==> src/rtl/float_alu_pkg.sv <==
// Shared definitions for the float_alu arbiter slice.
//   - default requester count and WAIT watchdog length
//   - XZOUI flag bit positions within the 5-bit flag vector
//   - arbiter FSM state encoding (also exported on the debug port)
package float_alu_pkg;

  localparam int DEFAULT_NUM_REQ = 2;
  localparam int DEFAULT_TIMEOUT = 64;

  localparam int FLAG_I = 0;
  localparam int FLAG_U = 1;
  localparam int FLAG_O = 2;
  localparam int FLAG_Z = 3;
  localparam int FLAG_X = 4;

  typedef enum logic [1:0] {
    S_IDLE  = 2'd0,
    S_ISSUE = 2'd1,
    S_WAIT  = 2'd2,
    S_RESP  = 2'd3
  } arb_state_e;

endpackage

==> src/rtl/float_alu_arbiter_rr_arbiter.sv <==
// rr_arbiter: combinational round-robin grant.
//   req   : request vector, one bit per requester
//   ptr   : index with highest priority this round
//   grant : one-hot winner (first set req bit at or after ptr, wrapping);
//           all zero when req is zero
module rr_arbiter #(
  parameter int N     = 2,
  parameter int PTR_W = 1
) (
  input  logic [N-1:0]     req,
  input  logic [PTR_W-1:0] ptr,
  output logic [N-1:0]     grant
);

  logic [N-1:0] upper_mask;
  logic [N-1:0] masked;
  logic [N-1:0] pick_src;

  // Bits at or above ptr. If any of those request, the lowest of them wins;
  // otherwise the search wraps and the lowest request overall wins.
  assign upper_mask = ~((N'(1) << ptr) - N'(1));
  assign masked     = req & upper_mask;
  assign pick_src   = (masked != '0) ? masked : req;
  // Isolate the lowest set bit: x & -x.
  assign grant      = pick_src & (~pick_src + N'(1));

endmodule

==> src/rtl/float_alu_arbiter.sv <==
// float_alu_arbiter: shares one float_alu among NUM_REQ requesters, one
// operation in flight at a time.
//
// Handshakes (all valid/ready pairs): a transfer happens in a cycle where
// both valid and ready are high at the rising edge; valid, once raised, is
// held with its payload stable until the transfer; ready may depend
// combinationally on valid.
//
// Ports
//   clk, rst                 clock, synchronous active-high reset
//   req_valid/req_ready      per-requester request handshake
//   req_op_a/op_b/op_code    packed per-requester payload (requester 0 in LSBs)
//   req_round_mode/mode_fp   per-requester rounding mode and precision
//   rsp_valid/rsp_ready      per-requester response handshake
//   rsp_result/flags/timeout shared response payload, held until next capture
//   alu_*                    float_alu issue side and result side
//   dbg_state                current FSM state (float_alu_pkg::arb_state_e)
module float_alu_arbiter
  import float_alu_pkg::*;
#(
  parameter int NUM_REQ = DEFAULT_NUM_REQ,
  parameter int TIMEOUT = DEFAULT_TIMEOUT
) (
  input  logic                  clk,
  input  logic                  rst,
  input  logic [NUM_REQ-1:0]    req_valid,
  output logic [NUM_REQ-1:0]    req_ready,
  input  logic [NUM_REQ*32-1:0] req_op_a,
  input  logic [NUM_REQ*32-1:0] req_op_b,
  input  logic [NUM_REQ*3-1:0]  req_op_code,
  input  logic [NUM_REQ-1:0]    req_round_mode,
  input  logic [NUM_REQ-1:0]    req_mode_fp,
  output logic [NUM_REQ-1:0]    rsp_valid,
  input  logic [NUM_REQ-1:0]    rsp_ready,
  output logic [31:0]           rsp_result,
  output logic [4:0]            rsp_flags,
  output logic                  rsp_timeout,
  output logic [31:0]           alu_op_a,
  output logic [31:0]           alu_op_b,
  output logic [2:0]            alu_op_code,
  output logic                  alu_round_mode,
  output logic                  alu_mode_fp,
  output logic                  alu_start,
  output logic                  alu_ready_in,
  input  logic                  alu_ready_out,
  input  logic                  alu_valid_out,
  input  logic [31:0]           alu_result,
  input  logic [4:0]            alu_flags,
  output logic [1:0]            dbg_state
);

  localparam int PTR_W = (NUM_REQ > 1) ? $clog2(NUM_REQ) : 1;
  localparam int CNT_W = (TIMEOUT > 1) ? $clog2(TIMEOUT) : 1;
  localparam logic [PTR_W-1:0] LAST_REQ = PTR_W'(NUM_REQ - 1);
  localparam logic [CNT_W-1:0] CNT_LAST = CNT_W'(TIMEOUT - 1);

  arb_state_e       state_q, state_d;
  logic [PTR_W-1:0] rr_ptr_q, owner_q;
  logic [CNT_W-1:0] cnt_q;
  logic [31:0]      op_a_q, op_b_q;
  logic [2:0]       op_code_q;
  logic             round_q, fp_q;

  logic [NUM_REQ-1:0] grant;
  logic [PTR_W-1:0]   win_idx;
  logic [31:0]        win_a, win_b;
  logic [2:0]         win_code;
  logic               win_rm, win_fp;
  logic               accept, rsp_hs, alu_done, wd_fire;

  rr_arbiter #(.N(NUM_REQ), .PTR_W(PTR_W)) u_rr (
    .req   (req_valid),
    .ptr   (rr_ptr_q),
    .grant (grant)
  );

  // One-hot grant selects the winner's payload.
  always_comb begin
    win_idx  = '0;
    win_a    = '0;
    win_b    = '0;
    win_code = '0;
    win_rm   = 1'b0;
    win_fp   = 1'b0;
    for (int i = 0; i < NUM_REQ; i++) begin
      if (grant[i]) begin
        win_idx  = PTR_W'(i);
        win_a    = req_op_a[i*32 +: 32];
        win_b    = req_op_b[i*32 +: 32];
        win_code = req_op_code[i*3 +: 3];
        win_rm   = req_round_mode[i];
        win_fp   = req_mode_fp[i];
      end
    end
  end

  assign accept   = |(req_valid & req_ready);
  assign rsp_hs   = |(rsp_valid & rsp_ready);
  assign alu_done = (state_q == S_WAIT) && alu_valid_out;
  // A real result in the last watchdog cycle wins over the forced error.
  assign wd_fire  = (state_q == S_WAIT) && !alu_valid_out && (cnt_q == CNT_LAST);

  always_comb begin
    state_d        = state_q;
    req_ready      = '0;
    rsp_valid      = '0;
    alu_start      = 1'b0;
    alu_ready_in   = 1'b0;
    alu_op_a       = op_a_q;
    alu_op_b       = op_b_q;
    alu_op_code    = op_code_q;
    alu_round_mode = round_q;
    alu_mode_fp    = fp_q;
    dbg_state      = state_q;
    case (state_q)
      S_IDLE: begin
        // Grants are masked while reset is asserted so nothing is accepted
        // on a reset edge.
        if (alu_ready_out && !rst) req_ready = grant;
        if (accept) state_d = S_ISSUE;
      end
      S_ISSUE: begin
        alu_start = 1'b1;
        state_d   = S_WAIT;
      end
      S_WAIT: begin
        alu_ready_in = 1'b1;
        if (alu_done || wd_fire) state_d = S_RESP;
      end
      S_RESP: begin
        for (int i = 0; i < NUM_REQ; i++) rsp_valid[i] = (owner_q == PTR_W'(i));
        if (rsp_hs) state_d = S_IDLE;
      end
      default: state_d = S_IDLE;
    endcase
  end

  always_ff @(posedge clk) begin
    if (rst) begin
      state_q     <= S_IDLE;
      rr_ptr_q    <= '0;
      owner_q     <= '0;
      cnt_q       <= '0;
      op_a_q      <= '0;
      op_b_q      <= '0;
      op_code_q   <= '0;
      round_q     <= 1'b0;
      fp_q        <= 1'b0;
      rsp_result  <= '0;
      rsp_flags   <= '0;
      rsp_timeout <= 1'b0;
    end else begin
      state_q <= state_d;
      if (accept) begin
        owner_q   <= win_idx;
        op_a_q    <= win_a;
        op_b_q    <= win_b;
        op_code_q <= win_code;
        round_q   <= win_rm;
        fp_q      <= win_fp;
      end
      // Counter is zero on the first WAIT cycle.
      if (state_q == S_ISSUE) cnt_q <= '0;
      else if (state_q == S_WAIT) cnt_q <= cnt_q + CNT_W'(1);
      if (alu_done) begin
        rsp_result  <= alu_result;
        rsp_flags   <= alu_flags;
        rsp_timeout <= 1'b0;
      end else if (wd_fire) begin
        rsp_result  <= '0;
        rsp_flags   <= 5'(1) << FLAG_I;
        rsp_timeout <= 1'b1;
      end
      if ((state_q == S_RESP) && rsp_hs)
        rr_ptr_q <= (owner_q == LAST_REQ) ? '0 : owner_q + PTR_W'(1);
    end
  end

endmodule
==> config.mk <==
export PLATFORM = asap7
export DESIGN_NAME = float_alu_arbiter
export DESIGN_NICKNAME = d
export VERILOG_FILES = /design/src/rtl/float_alu_pkg.sv /design/src/rtl/float_alu_arbiter_rr_arbiter.sv /design/src/rtl/float_alu_arbiter.sv
export SDC_FILE = /design/constraint.sdc
export NUM_CORES = 1
export LEC_CHECK = 0
export BUFFER_PORTS_ARGS = -buffer_cell BUFx4_ASAP7_75t_R
export CAP_MARGIN = 25
export CORE_MARGIN = 2.5
export CORE_UTILIZATION = 51
export CORNER = BC
export CTS_CLUSTER_DIAMETER = 15
export DETAILED_ROUTE_END_ITERATION = 12
export GPL_TIMING_DRIVEN = 0
export PLACE_DENSITY = 0.94
export SLEW_MARGIN = 20
export SYNTH_ARGS = -nofsm -noshare
export SYNTH_HDL_FRONTEND = slang
export SYNTH_SLANG_ARGS = --single-unit
==> constraint.sdc <==
# times in ps, capacitances in fF
create_clock -name clk -period 290 [get_ports clk]
set_input_delay 58 -clock clk [delete_from_list [all_inputs] [get_ports clk]]
set_output_delay 58 -clock clk [all_outputs]
set_load 2 [all_outputs]
==> load_flow_metrics.sql, run 1 <==
INSERT INTO impl_metrics (metric_group, metric, value, unit) VALUES
('yosys', 'synth.top_cells.by_area', 'DFFHQNx1_ASAP7_75t_R, AO221x1_ASAP7_75t_R, OA211x2_ASAP7_75t_R, INVx1_ASAP7_75t_R, AO32x1_ASAP7_75t_R', ''),
('clock_tree', 'htree_levels', '4', ''),
('timing', 'final_period_minus_worst_setup_slack', '258', 'ps'),
('floorplanning', 'die_y', '17.1', 'µm'),
('clock_tree', 'cts_root_buffer_type', 'BUFx4_ASAP7_75t_R', ''),
('detailed_routing', 'route.antenna.remaining_nets', '0', ''),
('yosys', 'ys_dominant_reg_cell', 'DFFHQNx1_ASAP7_75t_R', ''),
('flow_run', 'max_cap_check_violation_count', '0', ''),
('global_routing', 'grt_pass1_vias', '6843', ''),
('critical_path', 'criticalPathCategory', 'reg2out', ''),
('floorplanning', 'die_x', '17.1', 'µm'),
('yosys', 'synth_sequential_area_ratio', '45.6', '%'),
('yosys', 'fraction_of_synthesized_cell_area_taken_by_the_top_area_cell_type', '45.6', '%'),
('clock_tree', 'cts.sink_count', '117', ''),
('yosys', 'ys_async_sr_fraction', '0', '%'),
('global_routing', 'grt.overflow.total', '0', ''),
('clock_tree', 'cts_tree', 'done', ''),
('detailed_routing', 'route.final.wire_length', '2720', 'µm'),
('layout', 'final_common_cell', 'BUFx4_ASAP7_75t_R', ''),
('global_routing', 'gr-usage-all-layers', '10.8', '%'),
('timing', 'maxClockFrequency', '3.87', 'GHz'),
('layout', 'leading_cell_types_in_the_layout_fill_and_taps_excluded', 'BUFx4_ASAP7_75t_R, INVx1_ASAP7_75t_R, DFFHQNx1_ASAP7_75t_R', ''),
('detailed_routing', 'avgViaCountPerCell', '7.49', ''),
('floorplanning', 'placementRows', '44', ''),
('timing', 'setup-violations-final', '0', ''),
('timing', 'worst_slew_margin_rel', '84.9', '%'),
('clock_tree', 'cts_post_setup_buffers_inserted', '0', ''),
('clock_tree', 'cts_hold_repair.buffers', '0', ''),
('detailed_routing', 'm2_length', '739', 'µm'),
('critical_path', 'setup.worst_path.end_class', 'output pin', ''),
('clock_tree', 'path_clk_slew', '12', 'ps'),
('timing', 'final_hold_viol_count', '0', ''),
('outcome', 'run_status', 'complete, no violations', ''),
('timing', 'drv_slew', '0', ''),
('yosys', 'syn-num-nets', '740', ''),
('layout', 'areaGrowthSynthToFinish', '50.9', '%'),
('detailed_routing', 'drt_iter0_drc', '297', ''),
('yosys', 'postSynthRegisterBits', '117', ''),
('critical_path', 'worst_setup_path_start_kind', 'flip-flop', ''),
('clock_tree', 'post_cts_resized', '0', ''),
('global_routing', 'grt_start_max_net_pins', '17', ''),
('floorplanning', 'coreArea', '143', 'µm²'),
('detailed_routing', 'dr_wl_m3', '1120', 'µm'),
('yosys', 'synthesis.instances', '557', ''),
('power_and_ir_drop', 'vdd_ir_drop_max', '5300', 'µV'),
('clock_tree', 'clk_path_buf_depth', '2', ''),
('placement', 'number_of_port_buffers', '296', ''),
('floorplanning', 'die_area', '293', 'µm²'),
('placement', 'dpl.hpwl', '2270', 'µm'),
('layout', 'insertedDiodeCount', '0', ''),
('power_and_ir_drop', 'cellLeakagePower', '0.0725', 'µW'),
('power_and_ir_drop', 'power_per_cell_area', '16200', 'nW/µm²'),
('detailed_routing', 'drc', '0', ''),
('placement', 'last_weighted_congestion_value_of_the_routability_driven_placer', '0.586', ''),
('layout', 'finalCoreUtilization', '79.0', '%'),
('yosys', 'yosysUniqueCellTypes', '27', ''),
('critical_path', 'worst_ep_arrival', '200', 'ps'),
('yosys', 'number_of_warning_messages_in_the_yosys_log', '1', ''),
('timing', 'clock-skew-final', '3.58', 'ps'),
('layout', 'n_fill_cell', '625', ''),
('yosys', 'synth.avg_cell_area', '0.134', 'µm²'),
('critical_path', 'worst_ep_required_time', '232', 'ps'),
('worst_hold_path', 'timing.hold.worst.class', 'in2reg', ''),
('yosys', 'synth.largest_area_cell', 'DFFHQNx1_ASAP7_75t_R', ''),
('floorplanning', 'io-pin-count', '298', ''),
('detailed_routing', 'drt_pre_antenna_iters', '4', ''),
('critical_path', 'path_max_fanout', '10', ''),
('global_routing', 'first_pass_grt_wire_length', '3940', 'µm'),
('floorplanning', 'floorplan.initialDensity', '52.3', '%'),
('detailed_routing', 'vias', '7286', ''),
('timing', 'setup_total_negative_slack', '0', 'ps'),
('clock_tree', 'cts_buffers', '17', ''),
('timing', 'grt_setup_unrepaired', 'false', ''),
('timing', 'max_slew.worst_pin.slew', '48.5', 'ps'),
('detailed_routing', 'wire_per_inst', '2.80', 'µm'),
('clock_tree', 'worst_skew_pair.late_latency', '61', 'ps'),
('layout', 'net_total_in_the_final_layout', '1055', ''),
('timing', 'post-route-period-util', '89.1', '%'),
('layout', 'layout-drive-gt1-share', '53.8', '%'),
('yosys', 'synthesis.area', '74.9', 'µm²'),
('detailed_routing', 'dr_wl_m4', '445', 'µm');
[cell families after synthesis]
family | after synthesis | synth area share [%]
compound gates | 196 | 33.2
buf+inv | 173 | 12.6
flops | 117 | 45.6
simple gates | 69 | 8.16
xor+xnor | 2 | 0.428
[routing by layer]
layer	share of wire [%]	track usage, %
M2	27	18.1
M3	41	19.0
M4	16	7.04
M5	15	9.96
M6	0	0
M7	0	0
[critical path, stage by stage, from the launching register on]
cell	delay (ps)
DFFHQNx1_ASAP7_75t_R	44
BUFx3_ASAP7_75t_R	24
AND4x1_ASAP7_75t_R	33
AND2x2_ASAP7_75t_R	19
BUFx4_ASAP7_75t_R	19
[flip-flops by register name, summed over array words and instances, names as in the netlist]
signal and flops:
rsp_flags 5, dbg_state 2, cnt_q 6, rr_ptr_q 1
rsp_result 32, alu_op_b 32, owner_q 1, rsp_timeout 1
alu_mode_fp 1, alu_op_a 32, alu_round_mode 1, alu_op_code 3
[cell usage after synthesis (3+ instances only)]
cell type and number:
DFFHQNx1_ASAP7_75t_R 117, INVx1_ASAP7_75t_R 117, OA211x2_ASAP7_75t_R 73, AO221x1_ASAP7_75t_R 69, BUFx2_ASAP7_75t_R 46, NOR2x1_ASAP7_75t_R 41, AO32x1_ASAP7_75t_R 36, AND2x2_ASAP7_75t_R 7
OA21x2_ASAP7_75t_R 7, OR3x1_ASAP7_75t_R 6, NAND2x1_ASAP7_75t_R 5, AND3x1_ASAP7_75t_R 4, AOI21x1_ASAP7_75t_R 4, BUFx3_ASAP7_75t_R 4, OAI21x1_ASAP7_75t_R 3
[power breakdown]
group | internal, µW | leakage (µW) | switching, µW
clock network | 475 | 0.00489 | 255
logic | 228 | 0.0484 | 169
registers | 680 | 0.0192 | 19.2
[through the flow]
step	power (µW)	instances	cell area, µm²	worst slack, ps	hold WS [ps]
3_5_place_dp	1110	941	108	55.9	39.4
2_1_floorplan	917	557	74.9	88.6	37.9
5_1_grt	1870	973	113	24.8	13.5
3_3_place_gp	1110	941	108	56.9	39.3
4_1_cts	1830	973	113	30.5	16.0
6_report	1830	973	113	31.6	16.2
[final cells by class]
cell class | count | area (µm²) | area share, %
buffer | 54 | 4.23 | 3.74
clock inverter | 5 | 0.365 | 0.323
inverter | 119 | 5.23 | 4.63
sequential | 117 | 34.1 | 30.2
timing repair buffer | 296 | 30.2 | 26.7
clock buffer | 27 | 5.00 | 4.43
tap | 88 | 2.57 | 2.27
multi-input combinational | 267 | 31.3 | 27.7
[final timing paths]
kind	startpoint	slack [ps]	to	depth (start not counted)
min reg2reg	rsp_flags[0]	40	rsp_flags[0]	1
max	dbg_state[1]	32	req_ready[1]	4
max reg2reg	dbg_state[1]	89	alu_op_b[18]	6
min	alu_result[5]	16	rsp_result[5]	2
Power figures use the tool's default switching activity.
==> run 2, diff against run 1 <==
MAX_ROUTING_LAYER = M5   (was not set)
==> run 2 against run 1 <==
Effect of this change: final area unchanged; wire length shrank 0.11%; non-clock buffer count stayed put; largest power group unchanged; hold slack worse by 1.0 ps; flip-flop and latch count stayed put; combinational power is essentially flat; critical path depth unchanged.
==> load_flow_metrics.sql, run 2 (synthesis results as in run 1) <==
INSERT INTO impl_metrics (metric_group, metric, value, unit) VALUES
('detailed_routing', 'wire_per_inst', '2.80', 'µm'),
('worst_hold_path', 'timing.hold.worst.class', 'in2reg', ''),
('placement', 'number_of_port_buffers', '296', ''),
('critical_path', 'rr_endpoint', 'alu_op_b[18]', ''),
('layout', 'n_fill_cell', '625', ''),
('timing', 'grt_setup_unrepaired', 'false', ''),
('worst_hold_path', 'worst_hold_path.endpoint', 'rsp_result[5]', ''),
('detailed_routing', 'drt_pre_antenna_iters', '4', ''),
('power_and_ir_drop', 'cellLeakagePower', '0.0725', 'µW'),
('layout', 'layout-drive-gt1-share', '53.8', '%'),
('clock_tree', 'cts_hold_repair.buffers', '0', ''),
('floorplanning', 'die_area', '293', 'µm²'),
('critical_path', 'worst_r2r_path_depth', '6', ''),
('layout', 'final_common_cell', 'BUFx4_ASAP7_75t_R', ''),
('critical_path', 'setup.worst_path.end_class', 'output pin', ''),
('clock_tree', 'htree_levels', '4', ''),
('placement', 'dpl_worst_slack', '55.8', 'ps'),
('layout', 'finalCoreUtilization', '79.0', '%'),
('global_routing', 'grt_pass1_vias', '6775', ''),
('detailed_routing', 'route.final.wire_length', '2720', 'µm'),
('power_and_ir_drop', 'vdd_ir_drop_max', '5270', 'µV'),
('timing', 'setup_total_negative_slack', '0', 'ps'),
('flow_run', 'max_cap_check_violation_count', '0', ''),
('timing', 'post-route-period-util', '89.6', '%'),
('power_and_ir_drop', 'power_per_cell_area', '16200', 'nW/µm²'),
('critical_path', 'critical_path.reg2reg.startpoint', 'dbg_state[1]', ''),
('floorplanning', 'placementRows', '44', ''),
('detailed_routing', 'vias', '7190', ''),
('critical_path', 'path_max_fanout', '10', ''),
('timing', 'final_hold_viol_count', '0', ''),
('detailed_routing', 'avgViaCountPerCell', '7.39', ''),
('clock_tree', 'cts.sink_count', '117', ''),
('worst_hold_path', 'hold_start', 'alu_result[5]', ''),
('detailed_routing', 'drc', '0', ''),
('layout', 'multiInputGateArea', '31.3', 'µm²'),
('critical_path', 'worst_ep_required_time', '232', 'ps'),
('global_routing', 'grt_start_max_net_pins', '17', ''),
('timing', 'worst_slew_margin_rel', '84.8', '%'),
('floorplanning', 'die_y', '17.1', 'µm'),
('critical_path', 'reg2reg_slack', '87', 'ps'),
('layout', 'leading_cell_types_in_the_layout_fill_and_taps_excluded', 'BUFx4_ASAP7_75t_R, INVx1_ASAP7_75t_R, DFFHQNx1_ASAP7_75t_R', ''),
('timing', 'final_period_minus_worst_setup_slack', '260', 'ps'),
('critical_path', 'criticalPathCategory', 'reg2out', ''),
('clock_tree', 'post_cts_resized', '0', ''),
('floorplanning', 'die_x', '17.1', 'µm'),
('layout', 'net_total_in_the_final_layout', '1055', ''),
('placement', 'dpl.hpwl', '2270', 'µm'),
('floorplanning', 'coreArea', '143', 'µm²'),
('clock_tree', 'cts_buffers', '17', ''),
('timing', 'postLayoutSetupSlackWorst', '30.2', 'ps'),
('critical_path', 'worst_setup_path_start_kind', 'flip-flop', ''),
('layout', 'insertedDiodeCount', '0', ''),
('layout', 'register_area', '34.1', 'µm²'),
('placement', 'last_weighted_congestion_value_of_the_routability_driven_placer', '0.632', ''),
('global_routing', 'grt.overflow.total', '0', ''),
('clock_tree', 'worst_skew_pair.late_latency', '62', 'ps'),
('worst_hold_path', 'hold_path_depth', '2', ''),
('clock_tree', 'cts_root_buffer_type', 'BUFx4_ASAP7_75t_R', ''),
('timing', 'setup-violations-final', '0', ''),
('layout', 'areaGrowthSynthToFinish', '50.9', '%'),
('floorplanning', 'io-pin-count', '298', ''),
('detailed_routing', 'route.antenna.remaining_nets', '0', ''),
('clock_tree', 'cts_tree', 'done', ''),
('timing', 'clock-skew-final', '4.91', 'ps'),
('global_routing', 'gr-usage-all-layers', '14.1', '%'),
('outcome', 'run_status', 'complete, no violations', ''),
('timing', 'max_slew.worst_pin.slew', '48.8', 'ps'),
('clock_tree', 'clk_path_buf_depth', '2', ''),
('global_routing', 'first_pass_grt_wire_length', '3950', 'µm'),
('timing', 'drv_slew', '0', ''),
('detailed_routing', 'drt_iter0_drc', '301', ''),
('clock_tree', 'cts_post_setup_buffers_inserted', '0', ''),
('floorplanning', 'floorplan.initialDensity', '52.3', '%'),
('critical_path', 'worst_ep_arrival', '202', 'ps'),
('timing', 'maxClockFrequency', '3.85', 'GHz'),
('clock_tree', 'path_clk_slew', '12', 'ps');
-- run 2: cell counts in the layout (fill, tap and decap cells not counted) --
No cell type changed its count.
-- run 2: worst max path at each step --
stage | from | endpoint | cells past startpoint
after CTS | dbg_state[1] | req_ready[1] | 4
final | dbg_state[1] | req_ready[1] | 4
after global routing | dbg_state[1] | req_ready[1] | 4
after global placement | req_valid[1] | req_ready[1] | 6
after floorplan | rst | alu_op_b[16] | 7
after detailed placement | req_valid[1] | req_ready[1] | 6
-- run 2: through the flow --
stage	total power, µW	instance area [µm²]	cells	hold WS [ps]
finish	1830	113	973	15.2
global route	1870	113	973	13.5
CTS	1830	113	973	15.9
detailed placement	1110	108	941	39.4
global placement	1110	108	941	39.3
floorplan	917	74.9	557	37.9
-- run 2: routing by layer --
metal / track usage (%) / vias up / routed length [µm] / share of wire [%]
M3: 19.7 / 691 / 1170 / 43
M4: 5.31 / 235 / 359 / 13
M5: 9.07 / 0 / 376 / 14
M2: 19.7 / 3625 / 817 / 30
M1: - / 2639 / - / -
M7: - / - / 0 / 0
M6: - / 0 / 0 / 0
-- run 2: worst max-delay path, cell delays in order, from the launching register on --
cell and delay [ps]:
DFFHQNx1_ASAP7_75t_R 44, BUFx3_ASAP7_75t_R 24, AND4x1_ASAP7_75t_R 33, AND2x2_ASAP7_75t_R 18, BUFx4_ASAP7_75t_R 19
-- run 2: final cells by class --
class                           instances  area share (%)
Inverter                              119            4.63
Tap cell                               88            2.27
Sequential cell                       117            30.2
Clock buffer                           27            4.43
Buffer                                 54            3.74
Timing Repair Buffer                  296            26.7
Multi-Input combinational cell        267            27.7
Clock inverter                          5           0.323
-- run 2: power breakdown --
group          internal, µW  switching (µW)  leakage [µW]
clock network           476             254       0.00489
registers               680            19.3        0.0192
logic                   228             168        0.0484
==> run 3, diff against run 2 <==
PLACE_DENSITY = 0.85   (was 0.94)
==> run 3 against run 2 <==
Effect of this change: non-clock buffer count stayed put; critical path depth stayed put; global-route usage is 0.21 points lower; power is 2.1% lower; wire length is 2.0% lower; flip-flop and latch count stayed put; largest cell class unchanged; die area stayed put.
==> load_flow_metrics.sql, run 3 (synthesis results as in run 1) <==
INSERT INTO impl_metrics (metric_group, metric, value, unit) VALUES
('outcome', 'run_status', 'complete, no violations', ''),
('worst_hold_path', 'timing.hold.worst.class', 'in2reg', ''),
('power_and_ir_drop', 'clockPowerShare', '38.8', '%'),
('power_and_ir_drop', 'total_switching_power', '425', 'µW'),
('global_routing', 'gr-max-usage-layer', 'M2', ''),
('detailed_routing', 'route.final.wire_length', '2670', 'µm'),
('timing', 'setup_total_negative_slack', '0', 'ps'),
('power_and_ir_drop', 'vdd_ir_drop_max', '4960', 'µV'),
('detailed_routing', 'drt_iter0_drc', '370', ''),
('clock_tree', 'cts.sink_count', '117', ''),
('critical_path', 'worst_setup_path_endpoint', 'req_ready[1]', ''),
('timing', 'grt_setup_unrepaired', 'false', ''),
('flow_run', 'max_cap_check_violation_count', '0', ''),
('timing', 'setup-violations-final', '0', ''),
('global_routing', 'grt.m2_usage', '19.4', '%'),
('critical_path', 'reg2reg_slack', '88', 'ps'),
('clock_tree', 'cts_root_buffer_type', 'BUFx4_ASAP7_75t_R', ''),
('detailed_routing', 'wire_per_inst', '2.75', 'µm'),
('critical_path', 'path_max_fanout', '10', ''),
('timing', 'drv_slew', '0', ''),
('timing', 'clock-skew-final', '3.49', 'ps'),
('layout', 'insertedDiodeCount', '0', ''),
('global_routing', 'gr-usage-all-layers', '13.9', '%'),
('placement', 'post_dp_cell_area', '108', 'µm²'),
('critical_path', 'setup.worst_path.end_class', 'output pin', ''),
('clock_tree', 'post_cts_resized', '0', ''),
('timing', 'worst_slew_margin_rel', '83.6', '%'),
('detailed_routing', 'route.antenna.remaining_nets', '0', ''),
('global_routing', 'grt_start_max_net_pins', '17', ''),
('critical_path', 'worst_r2r_path_depth', '6', ''),
('floorplanning', 'io-pin-count', '298', ''),
('timing', 'holdWs', '17.9', 'ps'),
('timing', 'final_hold_viol_count', '0', ''),
('floorplanning', 'floorplan.initialDensity', '52.3', '%'),
('critical_path', 'criticalPathCategory', 'reg2out', ''),
('power_and_ir_drop', 'internal_power', '1360', 'µW'),
('critical_path', 'worst-path-stages', '4', ''),
('detailed_routing', 'drt_pre_antenna_iters', '5', ''),
('power_and_ir_drop', 'combinational_fraction_of_design_power', '22.0', '%'),
('detailed_routing', 'avgViaCountPerCell', '7.26', ''),
('layout', 'leading_cell_types_in_the_layout_fill_and_taps_excluded', 'BUFx4_ASAP7_75t_R, INVx1_ASAP7_75t_R, DFFHQNx1_ASAP7_75t_R', ''),
('timing', 'post-route-period-util', '88.9', '%'),
('critical_path', 'worst_setup_path_startpoint', 'dbg_state[1]', ''),
('power_and_ir_drop', 'p_sw_share', '23.8', '%'),
('floorplanning', 'die_area', '293', 'µm²'),
('layout', 'final_design_area_no_fill', '113', 'µm²'),
('critical_path', 'worst_ep_arrival', '200', 'ps'),
('global_routing', 'use_m3', '18.6', '%'),
('timing', 'max_slew.worst_pin.slew', '52.5', 'ps'),
('clock_tree', 'cts_buffers', '17', ''),
('critical_path', 'cp_num_buf_inv', '2', ''),
('clock_tree', 'worst_skew_pair.late_latency', '61', 'ps'),
('detailed_routing', 'vias', '7046', ''),
('layout', 'multiInputGateArea', '31.3', 'µm²'),
('global_routing', 'grt.overflow.total', '0', ''),
('critical_path', 'critical-path-max-stage-delay', '44', 'ps'),
('floorplanning', 'die_y', '17.1', 'µm'),
('critical_path', 'timing.critical_path.cells', 'BUFx3 > AND4x1 > AND2x2 > BUFx4', ''),
('layout', 'net_total_in_the_final_layout', '1055', ''),
('timing', 'postLayoutSetupSlackWorst', '32.0', 'ps'),
('floorplanning', 'placementRows', '44', ''),
('power_and_ir_drop', 'power', '1790', 'µW'),
('power_and_ir_drop', 'power_per_cell_area', '15900', 'nW/µm²'),
('layout', 'layout-drive-gt1-share', '53.6', '%'),
('floorplanning', 'coreArea', '143', 'µm²'),
('clock_tree', 'cts_tree', 'done', ''),
('clock_tree', 'cts_hold_repair.buffers', '0', ''),
('global_routing', 'grt_pass1_vias', '6694', ''),
('critical_path', 'worst_path_max_delay_cell', 'DFFHQNx1_ASAP7_75t_R', ''),
('clock_tree', 'clk_path_buf_depth', '2', ''),
('timing', 'maxClockFrequency', '3.88', 'GHz'),
('floorplanning', 'die_x', '17.1', 'µm'),
('critical_path', 'category_of_cells_accounting_for_the_largest_share_of_critical_path_delay', 'simple AND/OR/NAND/NOR gates', ''),
('placement', 'last_weighted_congestion_value_of_the_routability_driven_placer', '0.673', ''),
('timing', 'final_period_minus_worst_setup_slack', '258', 'ps'),
('placement', 'dpl_worst_slack', '54.9', 'ps'),
('clock_tree', 'cts_post_setup_buffers_inserted', '0', ''),
('detailed_routing', 'drc', '0', ''),
('global_routing', 'first_pass_grt_wire_length', '3890', 'µm'),
('clock_tree', 'path_clk_slew', '10', 'ps'),
('critical_path', 'worst_ep_required_time', '232', 'ps'),
('critical_path', 'critical_path.reg2reg.startpoint', 'dbg_state[1]', ''),
('power_and_ir_drop', 'seqPwrFrac', '39.1', '%'),
('layout', 'n_fill_cell', '667', ''),
('critical_path', 'rr_endpoint', 'alu_op_b[23]', ''),
('layout', 'final_common_cell', 'BUFx4_ASAP7_75t_R', ''),
('power_and_ir_drop', 'cellLeakagePower', '0.0722', 'µW'),
('critical_path', 'worst_setup_path_start_kind', 'flip-flop', ''),
('layout', 'register_area', '34.1', 'µm²'),
('placement', 'dpl.hpwl', '2240', 'µm'),
('clock_tree', 'htree_levels', '4', ''),
('placement', 'number_of_port_buffers', '296', ''),
('layout', 'areaGrowthSynthToFinish', '50.4', '%'),
('global_routing', 'globalRoutem4Util', '6.32', '%');
run 3: changes by cell type in the layout (fill, tap and decap cells not counted):
cell	change
BUFx24_ASAP7_75t_R	-1
INVx3_ASAP7_75t_R	-4
BUFx12_ASAP7_75t_R	+1
BUFx4f_ASAP7_75t_R	+1
run 3: area by class of cell:
cell class                 count  share of cell area (%)
sequential                   117                    30.3
tap                           88                    2.28
multi-input combinational    267                    27.8
clock inverter                 1                  0.0647
inverter                     119                    4.65
timing repair buffer         296                    26.8
clock buffer                  28                    4.36
buffer                        54                    3.75
run 3: routing by layer:
layer | wire length [µm] | up-vias
M1 | - | 2636
M2 | 833 | 3544
M3 | 1110 | 649
M4 | 366 | 217
M5 | 361 | 0
M6 | 0 | 0
M7 | 0 | -
run 3: worst min-delay path by stage:
stage / slack (ps) / depth (start not counted) / end / from
after detailed placement: 40 / 1 / rsp_flags[0] / rsp_flags[0]
after floorplan: 38 / 1 / rsp_flags[0] / rsp_flags[0]
after global routing: 15 / 2 / rsp_flags[3] / alu_flags[3]
after CTS: 16 / 2 / rsp_flags[3] / alu_flags[3]
final: 18 / 2 / rsp_result[27] / alu_result[27]
after global placement: 39 / 1 / rsp_flags[0] / rsp_flags[0]
run 3: power by group through the flow:
stage               clock network, µW  registers (µW)  logic, µW
floorplan                           0             715        202
global placement                    0             716        390
detailed placement                  0             717        394
CTS                               697             700        395
global route                      716             701        410
finish                            694             700        394
run 3: through the flow:
stage,utilization [%],std cells
final,78.7,970
after CTS,78.7,970
after global placement,75.2,941
after global routing,78.7,970
after floorplan,-,557
after detailed placement,75.2,941
